===== config.mk =====
export PLATFORM = asap7
export DESIGN_NAME = display_scan_driver
export DESIGN_NICKNAME = d
export VERILOG_FILES = /design/src/rtl/display_scan_driver_pkg.sv /design/src/rtl/display_scan_driver_bcd_to_7seg.sv /design/src/rtl/display_scan_driver.sv
export SDC_FILE = /design/constraint.sdc
export NUM_CORES = 1
export LEC_CHECK = 0
export BUFFER_PORTS_ARGS = -buffer_cell BUFx2_ASAP7_75t_R
export CORE_AREA = 0.8 0.8 10.7 10.9
export CORNER = TC
export DETAILED_ROUTE_END_ITERATION = 10
export DIE_AREA = 0 0 11.5 11.7
export PLACE_DENSITY = 0.7
export SETUP_SLACK_MARGIN = 2.0
export SLEW_MARGIN = 20
export SYNTH_ARGS = -nofsm -noshare
export SYNTH_HDL_FRONTEND = slang
export SYNTH_SLANG_ARGS = --single-unit

===== constraint.sdc =====
# times in ps, capacitances in fF
create_clock -name clk -period 745 [get_ports clk]
set_input_delay 111.75 -clock clk [delete_from_list [all_inputs] [get_ports clk]]
set_output_delay 111.75 -clock clk [all_outputs]
set_load 1 [all_outputs]

===== src/rtl/display_scan_driver_pkg.sv =====
// -----------------------------------------------------------------------------
// display_scan_driver_pkg
//
// Shared definitions for the 4-digit multiplexed 7-segment display blocks.
// All segment patterns are active-low and ordered {g,f,e,d,c,b,a} on bits
// [6:0], so a 0 bit lights the segment.
//
// Contents:
//   SEG_0 .. SEG_9  decimal digit patterns
//   SEG_DASH        shown for non-BCD codes 10..15 (only g lit)
//   SEG_BLANK       all segments off
//   AN_OFF          all anodes off (active-low)
//   DP_OFF          decimal point off (active-low)
//   bcd4_t          four BCD digits, thousands first
//   digit_e         scan slot index, 0 = units .. 3 = thousands
//   anode_for()     active-low one-hot anode pattern for a scan slot
// -----------------------------------------------------------------------------
package display_scan_driver_pkg;

  localparam logic [6:0] SEG_0     = 7'b1000000;
  localparam logic [6:0] SEG_1     = 7'b1111001;
  localparam logic [6:0] SEG_2     = 7'b0100100;
  localparam logic [6:0] SEG_3     = 7'b0110000;
  localparam logic [6:0] SEG_4     = 7'b0011001;
  localparam logic [6:0] SEG_5     = 7'b0010010;
  localparam logic [6:0] SEG_6     = 7'b0000010;
  localparam logic [6:0] SEG_7     = 7'b1111000;
  localparam logic [6:0] SEG_8     = 7'b0000000;
  localparam logic [6:0] SEG_9     = 7'b0010000;
  localparam logic [6:0] SEG_DASH  = 7'b0111111;
  localparam logic [6:0] SEG_BLANK = 7'b1111111;

  localparam logic [3:0] AN_OFF = 4'b1111;
  localparam logic       DP_OFF = 1'b1;

  // Four BCD digits held as one word so capture/transfer is a single move.
  typedef struct packed {
    logic [3:0] mil;
    logic [3:0] cen;
    logic [3:0] dec;
    logic [3:0] uni;
  } bcd4_t;

  // Scan slot order; the numeric value is also the anode bit position.
  typedef enum logic [1:0] {
    DIG_UNI = 2'd0,
    DIG_DEC = 2'd1,
    DIG_CEN = 2'd2,
    DIG_MIL = 2'd3
  } digit_e;

  // Active-low anode pattern selecting exactly one digit.
  function automatic logic [3:0] anode_for(input logic [1:0] idx);
    logic [3:0] onehot;
    onehot = 4'b0001 << idx;
    return ~onehot;
  endfunction

endpackage


===== src/rtl/display_scan_driver_bcd_to_7seg.sv =====
// -----------------------------------------------------------------------------
// bcd_to_7seg
//
// Purely combinational BCD to 7-segment decoder, active-low outputs.
// Codes 0..9 give the usual digit shapes; 10..15 are not valid BCD and show a
// dash so a bad input is visible on the display rather than silently wrong.
//
// Ports:
//   bcd  in   4-bit BCD code
//   seg  out  7-bit active-low pattern {g,f,e,d,c,b,a}
// -----------------------------------------------------------------------------
module bcd_to_7seg
  import display_scan_driver_pkg::*;
(
  input  logic [3:0] bcd,
  output logic [6:0] seg
);

  always_comb begin
    seg = SEG_DASH;
    case (bcd)
      4'd0:    seg = SEG_0;
      4'd1:    seg = SEG_1;
      4'd2:    seg = SEG_2;
      4'd3:    seg = SEG_3;
      4'd4:    seg = SEG_4;
      4'd5:    seg = SEG_5;
      4'd6:    seg = SEG_6;
      4'd7:    seg = SEG_7;
      4'd8:    seg = SEG_8;
      4'd9:    seg = SEG_9;
      default: seg = SEG_DASH;
    endcase
  end

endmodule


===== src/rtl/display_scan_driver.sv =====
// -----------------------------------------------------------------------------
// display_scan_driver
//
// Time-multiplexed driver for a 4-digit common-anode 7-segment display.
// A prescaler divides clk into digit slots of REFRESH_DIV cycles; four slots
// make one frame (units, tens, hundreds, thousands). The first BLANK_CYC
// cycles of every slot keep all anodes off so the previous digit's segment
// pattern never ghosts onto the next digit.
//
// New digit values are captured on a load strobe into a pending register and
// only transferred to the display register at the end of a frame, so a frame
// never shows a mix of old and new digits.
//
// Parameters:
//   REFRESH_DIV  clk cycles per digit slot (>= 4)
//   BLANK_CYC    anode-off cycles at the start of each slot (<= REFRESH_DIV-1)
//
// Ports:
//   clk       in   system clock, rising edge
//   rst_n     in   asynchronous active-low reset
//   uni       in   BCD units digit
//   dec       in   BCD tens digit
//   cen       in   BCD hundreds digit
//   mil       in   BCD thousands digit
//   load      in   single-cycle strobe capturing uni/dec/cen/mil
//   blank_lz  in   leading-zero suppression enable (live, not frame-aligned)
//   an        out  active-low anodes, an[0] = units .. an[3] = thousands
//   seg       out  active-low segments {g,f,e,d,c,b,a}
//   dp        out  active-low decimal point, always off
//
// an and seg are registered: they reflect the prescaler count and digit index
// of the previous cycle.
// -----------------------------------------------------------------------------
module display_scan_driver
  import display_scan_driver_pkg::*;
#(
  parameter int REFRESH_DIV = 50000,
  parameter int BLANK_CYC   = 500
) (
  input  logic       clk,
  input  logic       rst_n,
  input  logic [3:0] uni,
  input  logic [3:0] dec,
  input  logic [3:0] cen,
  input  logic [3:0] mil,
  input  logic       load,
  input  logic       blank_lz,
  output logic [3:0] an,
  output logic [6:0] seg,
  output logic       dp
);

  localparam int             CW        = $clog2(REFRESH_DIV);
  localparam logic [CW-1:0]  CNT_MAX   = CW'(REFRESH_DIV - 1);
  localparam logic [CW-1:0]  BLANK_END = CW'(BLANK_CYC);

  // ---------------------------------------------------------------------------
  // Scan timing
  // ---------------------------------------------------------------------------
  logic [CW-1:0] count;
  logic [1:0]    idx;
  logic          tick;
  logic          frame_end;

  assign tick      = (count == CNT_MAX);
  // The tick taken in the thousands slot closes the frame.
  assign frame_end = tick && (idx == DIG_MIL);

  always_ff @(posedge clk or negedge rst_n) begin
    if (!rst_n) begin
      count <= '0;
      idx   <= '0;
    end else begin
      if (tick) begin
        count <= '0;
        idx   <= idx + 2'd1;
      end else begin
        count <= count + 1'b1;
      end
    end
  end

  // ---------------------------------------------------------------------------
  // Pending / display registers
  // ---------------------------------------------------------------------------
  bcd4_t in_bcd;
  bcd4_t pend;
  bcd4_t disp;
  logic  pend_vld;

  assign in_bcd = {mil, cen, dec, uni};

  always_ff @(posedge clk or negedge rst_n) begin
    if (!rst_n) begin
      pend     <= '0;
      pend_vld <= 1'b0;
      disp     <= '0;
    end else if (frame_end) begin
      // A load landing exactly on the boundary is newer than anything pending,
      // so it bypasses the pending register and the pending value is dropped.
      if (load) begin
        disp     <= in_bcd;
        pend_vld <= 1'b0;
      end else if (pend_vld) begin
        disp     <= pend;
        pend_vld <= 1'b0;
      end
    end else if (load) begin
      // Later loads in the same frame simply overwrite; only the last survives.
      pend     <= in_bcd;
      pend_vld <= 1'b1;
    end
  end

  // ---------------------------------------------------------------------------
  // Digit select, leading-zero suppression and decode
  // ---------------------------------------------------------------------------
  logic [3:0] digit;
  logic       lead_zero;
  logic [6:0] dec_seg;
  logic [6:0] seg_next;
  logic [3:0] an_next;

  // lead_zero marks a digit that is zero along with every digit above it.
  // The units slot never sets it, so a value of 0 still shows a single "0".
  always_comb begin
    digit     = disp.uni;
    lead_zero = 1'b0;
    case (idx)
      DIG_UNI: begin
        digit     = disp.uni;
        lead_zero = 1'b0;
      end
      DIG_DEC: begin
        digit     = disp.dec;
        lead_zero = (disp.mil == 4'd0) && (disp.cen == 4'd0) && (disp.dec == 4'd0);
      end
      DIG_CEN: begin
        digit     = disp.cen;
        lead_zero = (disp.mil == 4'd0) && (disp.cen == 4'd0);
      end
      DIG_MIL: begin
        digit     = disp.mil;
        lead_zero = (disp.mil == 4'd0);
      end
      default: begin
        digit     = disp.uni;
        lead_zero = 1'b0;
      end
    endcase
  end

  bcd_to_7seg u_decode (
    .bcd (digit),
    .seg (dec_seg)
  );

  always_comb begin
    seg_next = (blank_lz && lead_zero) ? SEG_BLANK : dec_seg;
    // Anodes stay off for the first BLANK_CYC cycles of every slot.
    an_next  = (count >= BLANK_END) ? anode_for(idx) : AN_OFF;
  end

  // ---------------------------------------------------------------------------
  // Output registers
  // ---------------------------------------------------------------------------
  always_ff @(posedge clk or negedge rst_n) begin
    if (!rst_n) begin
      an  <= AN_OFF;
      seg <= SEG_BLANK;
    end else begin
      an  <= an_next;
      seg <= seg_next;
    end
  end

  assign dp = DP_OFF;

endmodule


===== asap7_excerpts/config.mk =====
# Excerpt of asap7/config.mk
# A value set with ?= is a default, which the design's own settings replace.
export DONT_USE_CELLS          = *x1p*_ASAP7* *xp*_ASAP7*
export DONT_USE_CELLS          += SDF* ICG*
export IO_PLACER_H             ?= M4
export IO_PLACER_V             ?= M5
export PLACE_DENSITY ?= 0.60
export MIN_ROUTING_LAYER       ?= M2
export MIN_CLK_ROUTING_LAYER   ?= M4
export MAX_ROUTING_LAYER       ?= M7

===== asap7_excerpts/tech.lef =====
# Excerpt of asap7/lef/asap7_tech_1x_201209.lef
LAYER M2
  TYPE ROUTING ;
  DIRECTION HORIZONTAL ;
  WIDTH 0.018 ;
  PITCH 0.045 0.036 ;
END M2
LAYER M3
  TYPE ROUTING ;
  DIRECTION VERTICAL ;
  PITCH 0.036 ;
  WIDTH 0.018 ;
END M3
LAYER M4
  TYPE ROUTING ;
  DIRECTION HORIZONTAL ;
  PITCH 0.048 ;
  WIDTH 0.024 ;
END M4
LAYER M5
  TYPE ROUTING ;
  DIRECTION VERTICAL ;
  PITCH 0.048 ;
  WIDTH 0.024 ;
END M5
LAYER M6
  TYPE ROUTING ;
  DIRECTION HORIZONTAL ;
  PITCH 0.064 ;
  WIDTH 0.032 ;
END M6
LAYER M7
  TYPE ROUTING ;
  DIRECTION VERTICAL ;
  PITCH 0.064 ;
  WIDTH 0.032 ;
  TYPE ROUTING ;
  DIRECTION VERTICAL ;
END M7
# Excerpt of asap7/lef/asap7sc7p5t_28_R_1x_220121a.lef
SITE asap7sc7p5t
  CLASS CORE ;
  SIZE 0.054 BY 0.270 ;
END asap7sc7p5t

===== asap7_excerpts/setRC.tcl =====
# Excerpt of asap7/setRC.tcl
# kohm/um and fF/um, for estimates until the routed wires are extracted.
set_layer_rc -layer M2 -resistance 4.62311E-02 -capacitance 1.84542E-01
set_layer_rc -layer M3 -resistance 3.63251E-02 -capacitance 1.53955E-01
set_layer_rc -layer M4 -resistance 2.03083E-02 -capacitance 1.89434E-01
set_layer_rc -layer M5 -resistance 1.93005E-02 -capacitance 1.71593E-01
set_layer_rc -layer M6 -resistance 1.18619E-02 -capacitance 1.76146E-01
set_layer_rc -layer M7 -resistance 1.25311E-02 -capacitance 1.47030E-01
set_wire_rc -signal -resistance 3.23151E-02 -capacitance 1.73323E-01
set_wire_rc -clock -resistance 5.13971E-02 -capacitance 1.44549E-01

===== asap7_excerpts/cells.lib =====
/* An excerpt, not the whole library; the values are those that the flow read. It holds, for a
   selection of cell families, the type with the most instances after synthesis (run 1). Some cells
   of the worst setup path after synthesis (run 1) are included. Some of that path's arcs have their
   delay table, with only the index points near the path's slews and loads. Where several tables fit
   an arc's edges, the slowest sets its delay; tables that set no delay on this path are left out.
   Units and nominal conditions, the same in each file, are given once. Other cells, attributes and
   tables are omitted. */
/* asap7/lib/NLDM/asap7sc7p5t_INVBUF_RVT_TT_nldm_220122.lib.gz */
library (asap7sc7p5t_INVBUF_RVT_TT_nldm_211120) {
  delay_model : table_lookup;
  capacitive_load_unit (1,ff);
  leakage_power_unit : "1pW";
  time_unit : "1ps";
  voltage_unit : "1V";
  input_threshold_pct_fall : 50;
  input_threshold_pct_rise : 50;
  nom_temperature : 25;
  nom_voltage : 0.7;
  output_threshold_pct_fall : 50;
  output_threshold_pct_rise : 50;
  slew_lower_threshold_pct_fall : 10;
  slew_lower_threshold_pct_rise : 10;
  slew_upper_threshold_pct_fall : 90;
  slew_upper_threshold_pct_rise : 90;
  operating_conditions (PVT_0P7V_25C) {
    process : 1;
    temperature : 25;
    voltage : 0.7;
  }
  lu_table_template (delay_template_7x7_x1) {
    variable_1 : input_net_transition;
    variable_2 : total_output_net_capacitance;
  }
  cell (BUFx6f_ASAP7_75t_R) {
    area : 0.1458;
    pin (Y) {
      direction : output;
      function : "A";
      timing () {
        related_pin : "A";
        timing_sense : positive_unate;
        timing_type : combinational;
        cell_fall (delay_template_7x7_x1) {
          index_1 ("5, 10, 20");
          index_2 ("5.76, 11.52, 23.04");
          values ( \
            "18.1043, 21.8641, 28.5753", \
            "19.9362, 23.7036, 30.4251", \
            "23.4789, 27.2467, 33.9522" \
          );
        }
      }
    }
    pin (A) {
      direction : input;
      capacitance : 1.20287;
    }
  }
  cell (INVx1_ASAP7_75t_R) {
    area : 0.04374;
    leakage_power () {
      value : 51.1588;
    }
    pin (Y) {
      direction : output;
      function : "!A";
    }
    pin (A) {
      direction : input;
      capacitance : 0.619928;
    }
  }
}
/* asap7/lib/NLDM/asap7sc7p5t_SEQ_RVT_TT_nldm_220123.lib */
library (asap7sc7p5t_SEQ_RVT_TT_nldm_220123) {
  lu_table_template (delay_template_7x7) {
    variable_1 : input_net_transition;
    variable_2 : total_output_net_capacitance;
  }
  cell (DFFASRHQNx1_ASAP7_75t_R) {
    area : 0.37908;
    leakage_power () {
      value : 288.555;
    }
    pin (QN) {
      direction : output;
      function : "IQN";
      timing () {
        related_pin : "CLK";
        timing_sense : non_unate;
        timing_type : rising_edge;
        cell_fall (delay_template_7x7) {
          index_1 ("5, 10, 20");
          index_2 ("1.44, 2.88, 5.76");
          values ( \
            "58.133, 67.2161, 80.6453", \
            "59.8579, 68.9454, 82.3745", \
            "63.2169, 72.3062, 85.7377" \
          );
        }
      }
    }
    pin (CLK) {
      direction : input;
      capacitance : 0.462899;
    }
    pin (D) {
      direction : input;
      capacitance : 0.561679;
    }
    pin (RESETN) {
      direction : input;
      capacitance : 0.73979;
    }
    pin (SETN) {
      direction : input;
      capacitance : 1.07945;
    }
    ff (IQN,IQNN) {
      clear : "!SETN";
      clocked_on : "CLK";
      next_state : "!D";
      preset : "!RESETN";
    }
  }
}
/* asap7/lib/NLDM/asap7sc7p5t_SIMPLE_RVT_TT_nldm_211120.lib.gz */
library (asap7sc7p5t_SIMPLE_RVT_TT_nldm_211120) {
  lu_table_template (delay_template_7x7_x1) {
    variable_1 : input_net_transition;
    variable_2 : total_output_net_capacitance;
  }
  cell (AND2x4_ASAP7_75t_R) {
    area : 0.1458;
    pin (Y) {
      direction : output;
      function : "(A * B)";
      timing () {
        related_pin : "B";
        timing_sense : positive_unate;
        timing_type : combinational;
        cell_rise (delay_template_7x7_x1) {
          index_1 ("5, 10, 20");
          index_2 ("2.88, 5.76");
          values ( \
            "18.6756, 22.2682", \
            "20.1789, 23.7591", \
            "23.3771, 26.9482" \
          );
        }
      }
    }
    pin (A) {
      direction : input;
      capacitance : 1.02282;
    }
    pin (B) {
      direction : input;
      capacitance : 0.986417;
    }
  }
  cell (AND3x1_ASAP7_75t_R) {
    area : 0.08748;
    leakage_power () {
      value : 100.76;
    }
    pin (Y) {
      direction : output;
      function : "(A * B * C)";
    }
    pin (A) {
      direction : input;
      capacitance : 0.589755;
    }
    pin (B) {
      direction : input;
      capacitance : 0.553015;
    }
    pin (C) {
      direction : input;
      capacitance : 0.55229;
    }
  }
  cell (OR4x1_ASAP7_75t_R) {
    area : 0.10206;
    pin (Y) {
      direction : output;
      function : "(A) + (B) + (C) + (D)";
      timing () {
        related_pin : "D";
        timing_sense : positive_unate;
        timing_type : combinational;
        cell_fall (delay_template_7x7_x1) {
          index_1 ("20, 40, 80, 160");
          index_2 ("0.72, 1.44, 2.88");
          values ( \
            "39.549, 43.6281, 50.2253", \
            "42.9612, 47.0284, 53.5922", \
            "47.8582, 52.0525, 58.8766", \
            "54.7942, 59.236, 66.3184" \
          );
        }
      }
    }
    pin (A) {
      direction : input;
      capacitance : 0.596175;
    }
    pin (B) {
      direction : input;
      capacitance : 0.551855;
    }
    pin (C) {
      direction : input;
      capacitance : 0.547777;
    }
    pin (D) {
      direction : input;
      capacitance : 0.567232;
    }
  }
  cell (XNOR2x1_ASAP7_75t_R) {
    area : 0.17496;
    pin (Y) {
      direction : output;
      function : "(A * B) + (!A * !B)";
      timing () {
        related_pin : "B";
        timing_sense : negative_unate;
        timing_type : combinational;
        when : "!A";
        cell_rise (delay_template_7x7_x1) {
          index_1 ("20, 40");
          index_2 ("0.72, 1.44");
          values ( \
            "13.9732, 17.0987", \
            "17.5456, 21.2578" \
          );
        }
      }
    }
    pin (A) {
      direction : input;
      capacitance : 1.51956;
    }
    pin (B) {
      direction : input;
      capacitance : 1.51635;
    }
  }
}

Word-level counts from Yosys, hierarchy flattened
Memory sizes are Yosys's and may differ from the RTL's.
Cells that the tools add are included.
Word-level totals
  register bits: 62
  bits in read-only memories: 112
  input bits: 20
  word-level logic and storage cells: 45
  memories: 1
Operators by class
  add/sub/neg operators: 2
  magnitude comparators: 1
  eq/ne operators: 4
  shift operators: 1
  mux-type cells: 9
  bitwise gates (word level): 2
  reductions and logical operators: 12
Memories
  (no name shown): depth 16, bits a word 7, rd ports 1, clocked after memory_dff 0, write ports 0, RTL line display_scan_driver_bcd_to_7seg.sv:21  | case (bcd)
Operator list (number)
  $mux 16: 3
  $add 16x1->16 const B: 1
  $eq 16x16->1 const B: 1
  $ge 16x9->1 const B: 1
  $pmux 4 s4: 1
  $logic_not 4->1: 3
  $mux 7: 1
  $eq 2x2->1 const B: 2
  $logic_and 1x1->1: 4
  $mux 4: 1
  $not 4->4: 1
  $pmux 1 s4: 1
  $reduce_and 2->1: 2
  $reduce_bool 2->1: 2
  $shl 1x2->4 const A: 1
  $add 2x1->2 const B: 1
  $eq 2x1->1 const B: 1
  $logic_not 2->1: 1
  $mux 1: 2
  $not 1->1: 1

Longest topological paths before layout
Gate-level depths: netlist (run 1).
  depth after elaboration: 6
  mapped depth: 7
  depth with buffers taken out: 5

Cells and area by module
Synthesis (run 1) repeated with hierarchy kept, for this count alone.
Unflattened totals
  cell total of the unflattened synthesis: 329
  area, all modules: 51.220 sq um
By module, submodules not included
  display_scan_driver: times used 1, cells each 301, area each 48.683 sq um
  bcd_to_7seg: times used 1, cells each 28, area each 2.537 sq um

Worst setup path before layout (run 1)
Ideal clock, no wire load.
  path kind: reg2reg
  from: reg count[0]
  to: reg count[15]
  setup time: 18.5 ps
  arrival time: 283.1 ps
  required time: 726.5 ps
  slack: 443.4 ps
  stages on the path, launching flop included: 7
  buffers on the path: 1
  clock period less this slack: 301.6 ps
  cells stage by stage: DFFASRHQNx1 OR4x1 BUFx6f OR4x2 OR5x1 XNOR2x1 AND2x4
Between the ends
  word-level cells in the longest chain between the ends: 2
  elaborated cells on any way between the ends: 3
  those cells by class: add/sub (1); eq/ne (1); mux (1)
Ends and longest elaborated chain
  start, declared: RTL line display_scan_driver.sv:60  | logic [CW-1:0] count;
  start signal, assigned: RTL line display_scan_driver.sv:78  | count <= count + 1'b1;
  $add 16x1->16 or $eq 16x16->1 (tied branches): RTL line display_scan_driver.sv:78, display_scan_driver.sv:65
  $mux 16 *: RTL line display_scan_driver.sv:74  | if (tick) begin
Every way passes the cells marked *; elsewhere a longest branch is shown, timed or not.
A chain may end at the register's enable or synchronous reset.

Final worst setup path (run 1)
  from: reg count[0]
  to: reg pend[8] (netlist bit)
Between the ends
  word-level cells in the longest chain between the ends: 4
Ends and longest elaborated chain
  $eq 16x16->1: RTL line display_scan_driver.sv:65  | assign tick = (count == CNT_MAX);
  $logic_and 1x1->1: RTL line display_scan_driver.sv:67  | assign frame_end = tick && (idx == DIG_MIL);
  $not 1->1 (no line)
  $reduce_and 2->1 (no line)
  end signal, assigned: RTL line display_scan_driver.sv:110  | pend <= in_bcd;
  end, declared: RTL line display_scan_driver.sv:87  | bcd4_t pend;
Every way passes these cells.

Use of the excerpt's cells after synthesis (run 1)
Cells by type
  DFFASRHQNx1: number 62, area 23.503 sq um
  INVx1: number 45, area 1.968 sq um
  AND3x1: number 38, area 3.324 sq um
  OR4x1: number 4, area 0.408 sq um
  XNOR2x1: number 1, area 0.175 sq um
  AND2x4: number 1, area 0.146 sq um
  BUFx6f: number 1, area 0.146 sq um
  other types (25): number 172, area 17.860 sq um
  total: number 324, area 47.531 sq um

Worst setup path after synthesis (run 1), arc by arc
Ideal clock, no wire load.
Launch
  path kind: reg2reg
  launch clock arrival: 0.0 ps
Arcs
  DFFASRHQNx1: arc CLK to QN, edge in and out rise to fall, slew at the input 0.0 ps, fanout 5, load capacitance 3.60 fF, arc delay 68.8 ps
  OR4x1: arc D to Y, edge in and out fall to fall, slew at the input 42.7 ps, fanout 1, load capacitance 1.20 fF, arc delay 46.0 ps
  BUFx6f: arc A to Y, edge in and out fall to fall, slew at the input 17.7 ps, fanout 10, load capacitance 6.64 fF, arc delay 23.3 ps
  OR4x2: arc D to Y, edge in and out fall to fall, slew at the input 12.3 ps, fanout 4, load capacitance 2.98 fF, arc delay 51.9 ps
  OR5x1: arc E to Y, edge in and out fall to fall, slew at the input 23.2 ps, fanout 2, load capacitance 2.06 fF, arc delay 56.6 ps
  XNOR2x1: arc B to Y, edge in and out fall to rise, slew at the input 26.0 ps, fanout 1, load capacitance 0.99 fF, arc delay 16.3 ps
  AND2x4: arc B to Y, edge in and out rise to rise, slew at the input 19.2 ps, fanout 1, load capacitance 0.56 fF, arc delay 20.2 ps
End of the path
  arrival time: 283.1 ps
  required time: 726.5 ps
  slack: 443.4 ps

==> flow_metrics.py, run 1 <==
metrics = {
    "setup_path": {
        "critPathCaptureType": "flip-flop",
        "r2r_cells": 4,
        "critPathKind": "flip-flop to flip-flop",
        "crit_path_max_fanout": 18,
        "path_cells": "OR4x1, OR5x1, NAND2x2, AO21x1",
        "r2r-end": "pend[8]",
        "crit_arrival_ps": 430,
        "critPathBufInv": 0,
        "rr_startpoint": "count[0]",
        "critPathMaxStageDelay_ps": 108,
        "reg2reg_slack_ps": 360,
        "critPathLaunch": "count[0]",
        "crit_path_start_kind": "flip-flop",
        "slowest_stage": "OR5x1",
        "crit_required_ps": 789,
        "crit_family": "simple AND/OR/NAND/NOR gates",
    },
    "layout": {
        "multiInputGateArea_um2": 20.6,
        "n_fill_cell": 568,
        "drive_above_1_share": 0.255,
        "layout_common_cells": "63 x TIEHIx1, 62 x DFFASRHQNx1, 45 x INVx1, 43 x BUFx2, 38 x AND3x1",
        "syn2layout_area_growth_pct": 15.2,
        "final_common_cell": "TIEHIx1",
        "diodes": 0,
        "finalNetCount": 431,
        "stdcell_area_um2": 54.7,
        "regArea_um2": 23.5,
    },
    "synth": {
        "ys_seq_area_frac": 0.494,
        "avgSynthCellArea_um2": 0.147,
        "yosysUniqueCellTypes": 32,
        "synthArstFlopShare": 1.00,
        "synth_area_leaders": "DFFASRHQNx1 49%, AND3x1 7.0%, AOI21x1 4.4%",
        "synthFlopType": "DFFASRHQNx1",
        "postSynthCellCount": 324,
        "synth_top_area_share": 0.494,
        "yosysWarnings": 1,
        "yosys.area.top_type": "DFFASRHQNx1",
        "syn_area_um2": 47.5,
        "ys_seq_elements": 62,
    },
    "grt": {
        "first_global_vias": 2900,
        "grt_pass1_wl_um": 1250,
        "gr-usage-all-layers": 0.0708,
        "grt_max_degree": 63,
        "overflow": 0,
    },
    "cts": {
        "cts_buffers": 9,
        "htreeDepth": 3,
        "clock_path_buffers": 2,
        "post_cts.resized_instances": 0,
        "path_clk_slew_ps": 28,
        "cts-root-buf": "BUFx2",
        "cts_num_sinks": 62,
        "clk_latency_ps": 62,
        "cts_hold_buffers": 0,
        "cts_setup_buffers": 0,
        "cts_tree": "done",
    },
    "placement": {
        "placed_area_um2": 53.3,
        "port_buffers": 30,
        "place_congestion": 0.524,
        "dp_worst_setup_slack_ps": 326,
        "hpwl_um": 527,
    },
    "min_path": {
        "hold_end": "disp[13]",
        "min_path_cells": 1,
        "min_from": "disp[13]",
        "min_path_type": "flip-flop to flip-flop",
    },
    "routing": {
        "viasPerCell": 6.25,
        "routed_wl_um": 729,
        "ant_nets": 0,
        "firstDrtPassIters": 4,
        "drtIter0Drc": 124,
        "vias": 3063,
        "wl_per_cell_um": 1.49,
        "drc": 0,
    },
    "sta": {
        "layout_min_cycle_time_ps": 385,
        "holdWs_ps": 59.9,
        "fin_worst_skew_ps": 5.42,
        "slew_headroom": 0.351,
        "rsz0062_at_grt": "no",
        "fmax_mhz": 2600,
        "worstMarginPinSlew_ps": 208,
        "finalSetupViolCount": 0,
        "fin_tns_setup_ps": 0,
        "period_share": 0.517,
        "final_hold_viol_count": 0,
        "report.final.slew_viol_count": 0,
        "fin_ws_ps": 360,
    },
    "floorplan": {
        "die_y_um": 11.7,
        "ioPinCount": 32,
        "rows": 37,
        "die_area_um2": 135,
        "core_region_area_um2": 98.7,
        "die_w_um": 11.5,
        "start_util": 0.481,
    },
    "power": {
        "power.density_nw_per_um2": 2880,
        "power.leakage_uw": 0.0409,
        "max-vdd-ir-drop_v": 0.000863,
        "total_power_uw": 158,
    },
    "outcome": {
        "status": "complete, no violations",
    },
    "run": {
        "drv_cap": 0,
    },
}
[metal layers]
layer | global-route usage | wire (um) | up-vias
M7 | 0 | 0 | -
M6 | 0 | 0 | 0
M5 | 0.0269 | 21 | 0
M4 | 0.0235 | 62 | 25
M3 | 0.140 | 347 | 163
M2 | 0.159 | 297 | 1675
M1 | - | - | 1200
[power breakdown]
part	internal [uW]	switching, uW
sequential	76.4	1.33
combinational	6.88	9.61
clock	30.6	32.9
total	114	43.8
[Yosys cell counts, types with 2 or more instances]
cell type,count
OR3x1,7
NAND2x1,24
OR2x2,8
XNOR2x2,7
BUFx2,10
AND5x1,3
AOI21x1,18
OR4x2,3
OR4x1,4
OR5x1,3
OAI21x1,7
XOR2x2,5
NOR2x1,6
OA211x2,8
AO21x1,23
INVx1,45
AND3x1,38
OA21x2,17
NAND2x2,2
BUFx3,6
AND2x2,5
AND4x1,4
DFFASRHQNx1,62
[area by class of cell]
cell class / instances / area share
timing repair buffer: 31 / 0.0415
inverter: 45 / 0.0360
clock buffer: 16 / 0.0269
sequential: 62 / 0.429
tap: 74 / 0.0394
multi-input combinational: 199 / 0.377
tie: 63 / 0.0503
[how the worst max path moves through the flow]
stage / end / slack [ps] / depth (start not counted)
final: pend[8] / 360 / 4
after global routing: pend[14] / 347 / 4
after CTS: pend[13] / 360 / 4
after detailed placement: disp[0] / 326 / 5
after global placement: disp[7] / 330 / 5
after floorplan: count[15] / 443 / 6
[kinds of logic (layout without fill, tap and decap cells)]
kind of cell	Yosys count	after routing	synth area share
fa+ha+maj	1	1	0.00276
other cells	1	63	0.000920
xor+xnor	13	13	0.0442
simple gates	109	109	0.217
flops	62	62	0.494
buf+inv	62	92	0.0709
compound gates	76	76	0.170
[through the flow]
| stage | instances | util |
|---|---|---|
| global placement | 474 | 0.540 |
| global route | 490 | 0.555 |
| CTS | 490 | 0.555 |
| floorplan | 386 | - |
| detailed placement | 474 | 0.540 |
| finish | 490 | 0.555 |
[registers in the layout (all words and copies together), names as in the netlist]
signal and cells:
disp 16, an 4, pend 16, seg 7
idx 2, pend_vld 1, count 16
Note: power is estimated with default switching activity, not from simulation.
==> run 2, diff against run 1 <==
- ABC_AREA: default -> 1
- CORE_AREA: 0.8 0.8 10.7 10.9 -> 0.8 0.8 11.4 11.6
- DIE_AREA: 0 0 11.5 11.7 -> 0 0 12.2 12.4
- PLACE_DENSITY: 0.7 -> 0.72
- clock period: 745 -> 320 ps (I/O delays scaled with it)
==> run 2 against run 1 <==
Sequential cell count did not move. Power rose to 2.7 times the previous value. Clock power rose by 150%. Worst setup slack got worse by 330 ps. Largest power group unchanged.
==> flow_metrics.py, run 2 <==
metrics = {
    "outcome": {
        "status": "complete, no violations",
    },
    "setup_path": {
        "r2r_cells": 6,
        "r2r-end": "count[6]",
        "crit_arrival_ps": 338,
        "crit_required_ps": 365,
        "critPathLaunch": "count[11]",
        "crit_path_max_fanout": 5,
        "crit_path_start_kind": "flip-flop",
        "rr_startpoint": "count[11]",
        "critPathKind": "flip-flop to flip-flop",
        "reg2reg_slack_ps": 26,
        "cp-endpoint": "count[6]",
        "critPathCaptureType": "flip-flop",
    },
    "synth": {
        "synthArstFlopShare": 1.00,
        "syn_area_um2": 54.2,
        "avgSynthCellArea_um2": 0.139,
        "ys_seq_elements": 62,
        "synth_area_leaders": "DFFASRHQNx1 43%, OAI21x1 16%, INVx1 6.0%",
        "ys_seq_area_frac": 0.433,
        "yosysWarnings": 1,
        "postSynthCellCount": 390,
        "yosysUniqueCellTypes": 34,
        "synth_top_area_share": 0.433,
        "synthFlopType": "DFFASRHQNx1",
        "yosys.area.top_type": "DFFASRHQNx1",
        "synth_top_cells_by_count": "74 x INVx1, 74 x OAI21x1, 62 x DFFASRHQNx1",
    },
    "placement": {
        "dp_worst_setup_slack_ps": 26.8,
        "hpwl_um": 637,
        "port_buffers": 30,
        "place_congestion": 0.543,
    },
    "layout": {
        "final_util": 0.569,
        "top_regs": "count x16, disp x16, pend x16",
        "syn2layout_area_growth_pct": 16.9,
        "n_fill_cell": 600,
        "layout_common_cells": "74 x INVx1, 74 x OAI21x1, 63 x TIEHIx1, 62 x DFFASRHQNx1, 55 x BUFx2",
        "diodes": 0,
        "finalNetCount": 522,
        "drive_above_1_share": 0.250,
    },
    "cts": {
        "cts_hold_buffers": 16,
        "post_cts.resized_instances": 0,
        "htreeDepth": 3,
        "cts-root-buf": "BUFx2",
        "cts_setup_buffers": 0,
        "clock_path_buffers": 2,
        "cts_num_sinks": 62,
        "cts_buffers": 9,
        "clk_latency_ps": 64,
        "path_clk_slew_ps": 35,
        "cts_tree": "done",
    },
    "floorplan": {
        "start_util": 0.487,
        "core_region_area_um2": 111,
        "ioPinCount": 32,
        "die_w_um": 12.2,
        "rows": 39,
        "die_y_um": 12.4,
        "die_area_um2": 151,
    },
    "power": {
        "p_sw_frac": 0.337,
        "power.leakage_uw": 0.0423,
        "power.density_nw_per_um2": 6650,
        "max-vdd-ir-drop_v": 0.00260,
        "intPower_uw": 279,
        "combPwrFrac": 0.175,
        "pwr-share-clk": 0.373,
        "total_power_uw": 422,
        "seq_power_share": 0.452,
        "p_switching_uw": 142,
    },
    "sta": {
        "report.final.slew_viol_count": 0,
        "final_hold_viol_count": 0,
        "slew_headroom": 0.547,
        "worstMarginPinSlew_ps": 145,
        "rsz0062_at_grt": "no",
        "fin_tns_setup_ps": 0,
        "holdWs_ps": 4.98,
        "finalSetupViolCount": 0,
        "fmax_mhz": 3410,
        "fin_worst_skew_ps": 6.78,
        "period_share": 0.917,
        "layout_min_cycle_time_ps": 294,
        "fin_ws_ps": 26.5,
    },
    "run": {
        "drv_cap": 0,
    },
    "routing": {
        "ant_nets": 0,
        "drc": 0,
        "routed_wl_um": 836,
        "firstDrtPassIters": 3,
        "vias": 3407,
        "wl_per_cell_um": 1.43,
        "drtIter0Drc": 62,
        "viasPerCell": 5.82,
    },
    "grt": {
        "first_global_vias": 3277,
        "overflow": 0,
        "grt_max_degree": 36,
        "gr-usage-all-layers": 0.0737,
        "grt_pass1_wl_um": 1440,
    },
    "min_path": {
        "min_path_type": "input port to asynchronous set/reset pin",
    },
}
## run 2: stage by stage
stage               area [um^2]  cells
global placement           60.7    553
floorplan                  56.9    452
global route               63.4    585
detailed placement         60.7    553
finish                     63.4    585
CTS                        63.4    585
## run 2: how the worst min path moves through the flow
stage                        start   endpoint  slack, ps  cells past startpoint
after floorplan              rst_n      an[0]         21                      0
after global placement    count[0]   count[0]         52                      0
after detailed placement  count[0]   count[0]         53                      0
after CTS                    rst_n  count[10]          5                      1
after global routing         rst_n  count[10]          3                      1
final                        rst_n  count[11]          5                      1
## run 2: critical path, cell delays in order (launching register included)
cell and delay, ps:
DFFASRHQNx1 82, NAND2x1 28, NOR2x1 19, NAND3x1 38
NOR2x1 34, INVx1 37, AND3x1 33
## run 2: power groups by stage
stage / logic, uW / registers (uW) / clock network [uW]
3_5_place_dp: 70.9 / 197 / 0
3_3_place_gp: 70.0 / 196 / 0
5_1_grt: 78.7 / 191 / 167
4_1_cts: 74.1 / 191 / 159
6_report: 73.8 / 191 / 157
2_1_floorplan: 55.2 / 196 / 0
## run 2: per-layer routing
metal  track usage  vias up  wire [um]
M2           0.169     1885        350
M6               0        0          0
M3           0.149      119        415
M7               0        -          0
M5          0.0242        0         17
M1               -     1384          -
M4          0.0192       19         52
## run 2: cells by family (layout without fill, tap and decap cells)
| logic type | Yosys count | in the layout | synth area share |
|---|---|---|---|
| xor gates and xnor gates | 9 | 9 | 0.0266 |
| adders and majority gates | 1 | 1 | 0.00242 |
| DFF | 62 | 62 | 0.433 |
| other | 1 | 63 | 0.000807 |
| buffers and inverters | 96 | 151 | 0.0965 |
| and+or+nand+nor | 114 | 114 | 0.216 |
| AOI/OAI and AO/OA | 107 | 107 | 0.225 |
## run 2: final cells by class
class,instances,area (um^2),share of cell area
multi-input combinational,231,25.4,0.401
tap,78,2.27,0.0359
sequential,62,23.5,0.371
tie,63,2.76,0.0435
clock inverter,4,0.335,0.00529
clock buffer,12,1.21,0.0191
timing repair buffer,54,4.17,0.0658
inverter,81,3.69,0.0582
==> run 3, diff against run 2 <==
- PLACE_DENSITY: 0.72 -> 0.7
- clock period: 320 -> 370 ps (I/O delays scaled with it)
==> run 3 against run 2 <==
Clock skew shrank 1.5 ps. Sequential share of layout area grew 0.61 points. Utilization shrank 0.92 points. Power shrank 14%. Routed wire length shrank 2.2%. Global-route usage shrank 0.098 points. Count of clock-buffer cells in the layout grew 2. Critical path depth grew 2. Fmax shrank 6.5%. Worst setup slack gained 30 ps. Critical path type unchanged. Critical endpoint is now seg[0].
==> flow_metrics.py, run 3 (synthesis results as in run 2) <==
metrics = {
    "cts": {
        "path_clk_slew_ps": 32,
        "clk_latency_ps": 63,
        "cts_tree": "done",
        "clock_path_buffers": 2,
        "post_cts.resized_instances": 0,
        "cts_buffers": 9,
        "htreeDepth": 3,
        "cts_num_sinks": 62,
        "cts-root-buf": "BUFx2",
    },
    "routing": {
        "viasPerCell": 5.90,
        "wl_per_cell_um": 1.43,
        "routed_wl_um": 818,
        "drc": 0,
        "firstDrtPassIters": 3,
        "ant_nets": 0,
        "vias": 3378,
        "drtIter0Drc": 86,
    },
    "layout": {
        "n_fill_cell": 598,
        "syn2layout_area_growth_pct": 15.0,
        "final_util": 0.560,
        "layout_common_cells": "74 x INVx1, 74 x OAI21x1, 63 x TIEHIx1, 62 x DFFASRHQNx1, 46 x BUFx2",
        "finalNetCount": 510,
        "top_regs": "count x16, disp x16, pend x16",
        "drive_above_1_share": 0.232,
        "diodes": 0,
        "fin_cells": 573,
    },
    "sta": {
        "report.final.slew_viol_count": 0,
        "fin_worst_skew_ps": 5.30,
        "final_hold_viol_count": 0,
        "fmax_mhz": 3190,
        "layout_min_cycle_time_ps": 314,
        "fin_tns_setup_ps": 0,
        "finalSetupViolCount": 0,
        "period_share": 0.848,
        "rsz0062_at_grt": "no",
        "slew_headroom": 0.590,
        "worstMarginPinSlew_ps": 131,
        "fin_ws_ps": 56.1,
    },
    "grt": {
        "overflow": 0,
        "grt_use_m3": 0.142,
        "grt_pass1_wl_um": 1430,
        "grt_max_degree": 40,
        "gr-usage-all-layers": 0.0727,
        "gr-usage-m2": 0.168,
        "use_m4": 0.0205,
        "first_global_vias": 3194,
        "grt.busiest_layer": "M2",
    },
    "floorplan": {
        "die_area_um2": 151,
        "die_w_um": 12.2,
        "rows": 39,
        "core_region_area_um2": 111,
        "start_util": 0.487,
        "die_y_um": 12.4,
        "ioPinCount": 32,
    },
    "setup_path": {
        "crit_required_ps": 417,
        "critPathCaptureType": "flip-flop",
        "crit_path_max_fanout": 6,
        "crit_family": "simple AND/OR/NAND/NOR gates",
        "crit_top_cell": "NAND2x1",
        "critPathKind": "flip-flop to flip-flop",
        "path_cells": "BUFx3, NOR3x1, NOR2x1, NAND2x2, INVx3, NAND2x1, AOI22x1, NAND2x1",
        "crit_arrival_ps": 360,
        "critPathMaxStageDelay_ps": 96,
        "slowest_stage": "DFFASRHQNx1",
        "crit_path_start_kind": "flip-flop",
        "critPathBufInv": 2,
    },
    "placement": {
        "port_buffers": 30,
        "place_congestion": 0.533,
        "dp_cells": 552,
        "hpwl_um": 619,
        "dp_worst_setup_slack_ps": 55.8,
    },
    "power": {
        "power.density_nw_per_um2": 5790,
        "power.leakage_uw": 0.0410,
        "max-vdd-ir-drop_v": 0.00202,
        "total_power_uw": 361,
    },
    "min_path": {
        "min_path_type": "input port to flip-flop",
    },
    "run": {
        "drv_cap": 0,
    },
    "outcome": {
        "status": "complete, no violations",
    },
}
==> run 3: cell count changes in the layout (fill, tap and decap cells not counted) <==
cell    before  now
BUFx3        6    7
INVx5        1    0
BUFx10       1    2
BUFx8        2    1
BUFx2       55   46
BUFx6f       2    0
INVx4        2    1
==> run 3: cell type report <==
cell class | instances | area, um^2 | area share
Clock buffer | 14 | 1.39 | 0.0222
Clock inverter | 2 | 0.146 | 0.00234
Inverter | 81 | 3.69 | 0.0592
Multi-Input combinational cell | 231 | 25.4 | 0.408
Sequential cell | 62 | 23.5 | 0.377
Tap cell | 78 | 2.27 | 0.0365
Tie cell | 63 | 2.76 | 0.0442
Timing Repair Buffer | 42 | 3.16 | 0.0507
==> run 3: worst reg2reg max path: cells and delay by family (launching register included) <==
family	cells	stage delay, ps
AO/OA/AOI/OAI	1	31
flip-flops	1	96
AND/OR/NAND/NOR	5	109
buffers and inverters	2	62
==> run 3: per-stage QoR <==
stage | cell area (um^2) | hold WS (ps)
finish | 62.4 | 6.66
global route | 62.4 | 0.600
CTS | 62.0 | 3.49
detailed placement | 60.5 | 52.8
global placement | 60.5 | 52.3
floorplan | 56.9 | 28.8
==> run 3: report_power, final <==
group / leakage [uW] / switching [uW] / total [uW] / internal [uW]
sequential: 0.0109 / 6.09 / 165 / 159
combinational: 0.0284 / 38.7 / 61.3 / 22.6
clock: 0.00176 / 71.7 / 135 / 63.1
==> run 3: what timing repair did <==
action	4_1_cts	5_1_grt
hold endpoints to repair	0	5
hold buffers	0	5
setup buffers	0	0
==> run 3: worst paths after layout <==
kind	from	to	slack (ps)	cells past startpoint
setup / recovery	idx[0]	seg[0]	56	8
hold / removal	dec[2]	pend[6]	7	3
setup reg to reg	idx[0]	seg[0]	56	8
hold reg to reg	count[0]	count[0]	53	0
max in group asynchronous	rst_n	count[2]	247	2
min in group asynchronous	rst_n	count[10]	9	1
==> run 3: per-layer routing <==
layer | wire [um] | vias up
M2 | 333 | 1855
M5 | 20 | 0
M1 | - | 1361
M4 | 59 | 27
M6 | 0 | 0
M3 | 405 | 135
M7 | 0 | -
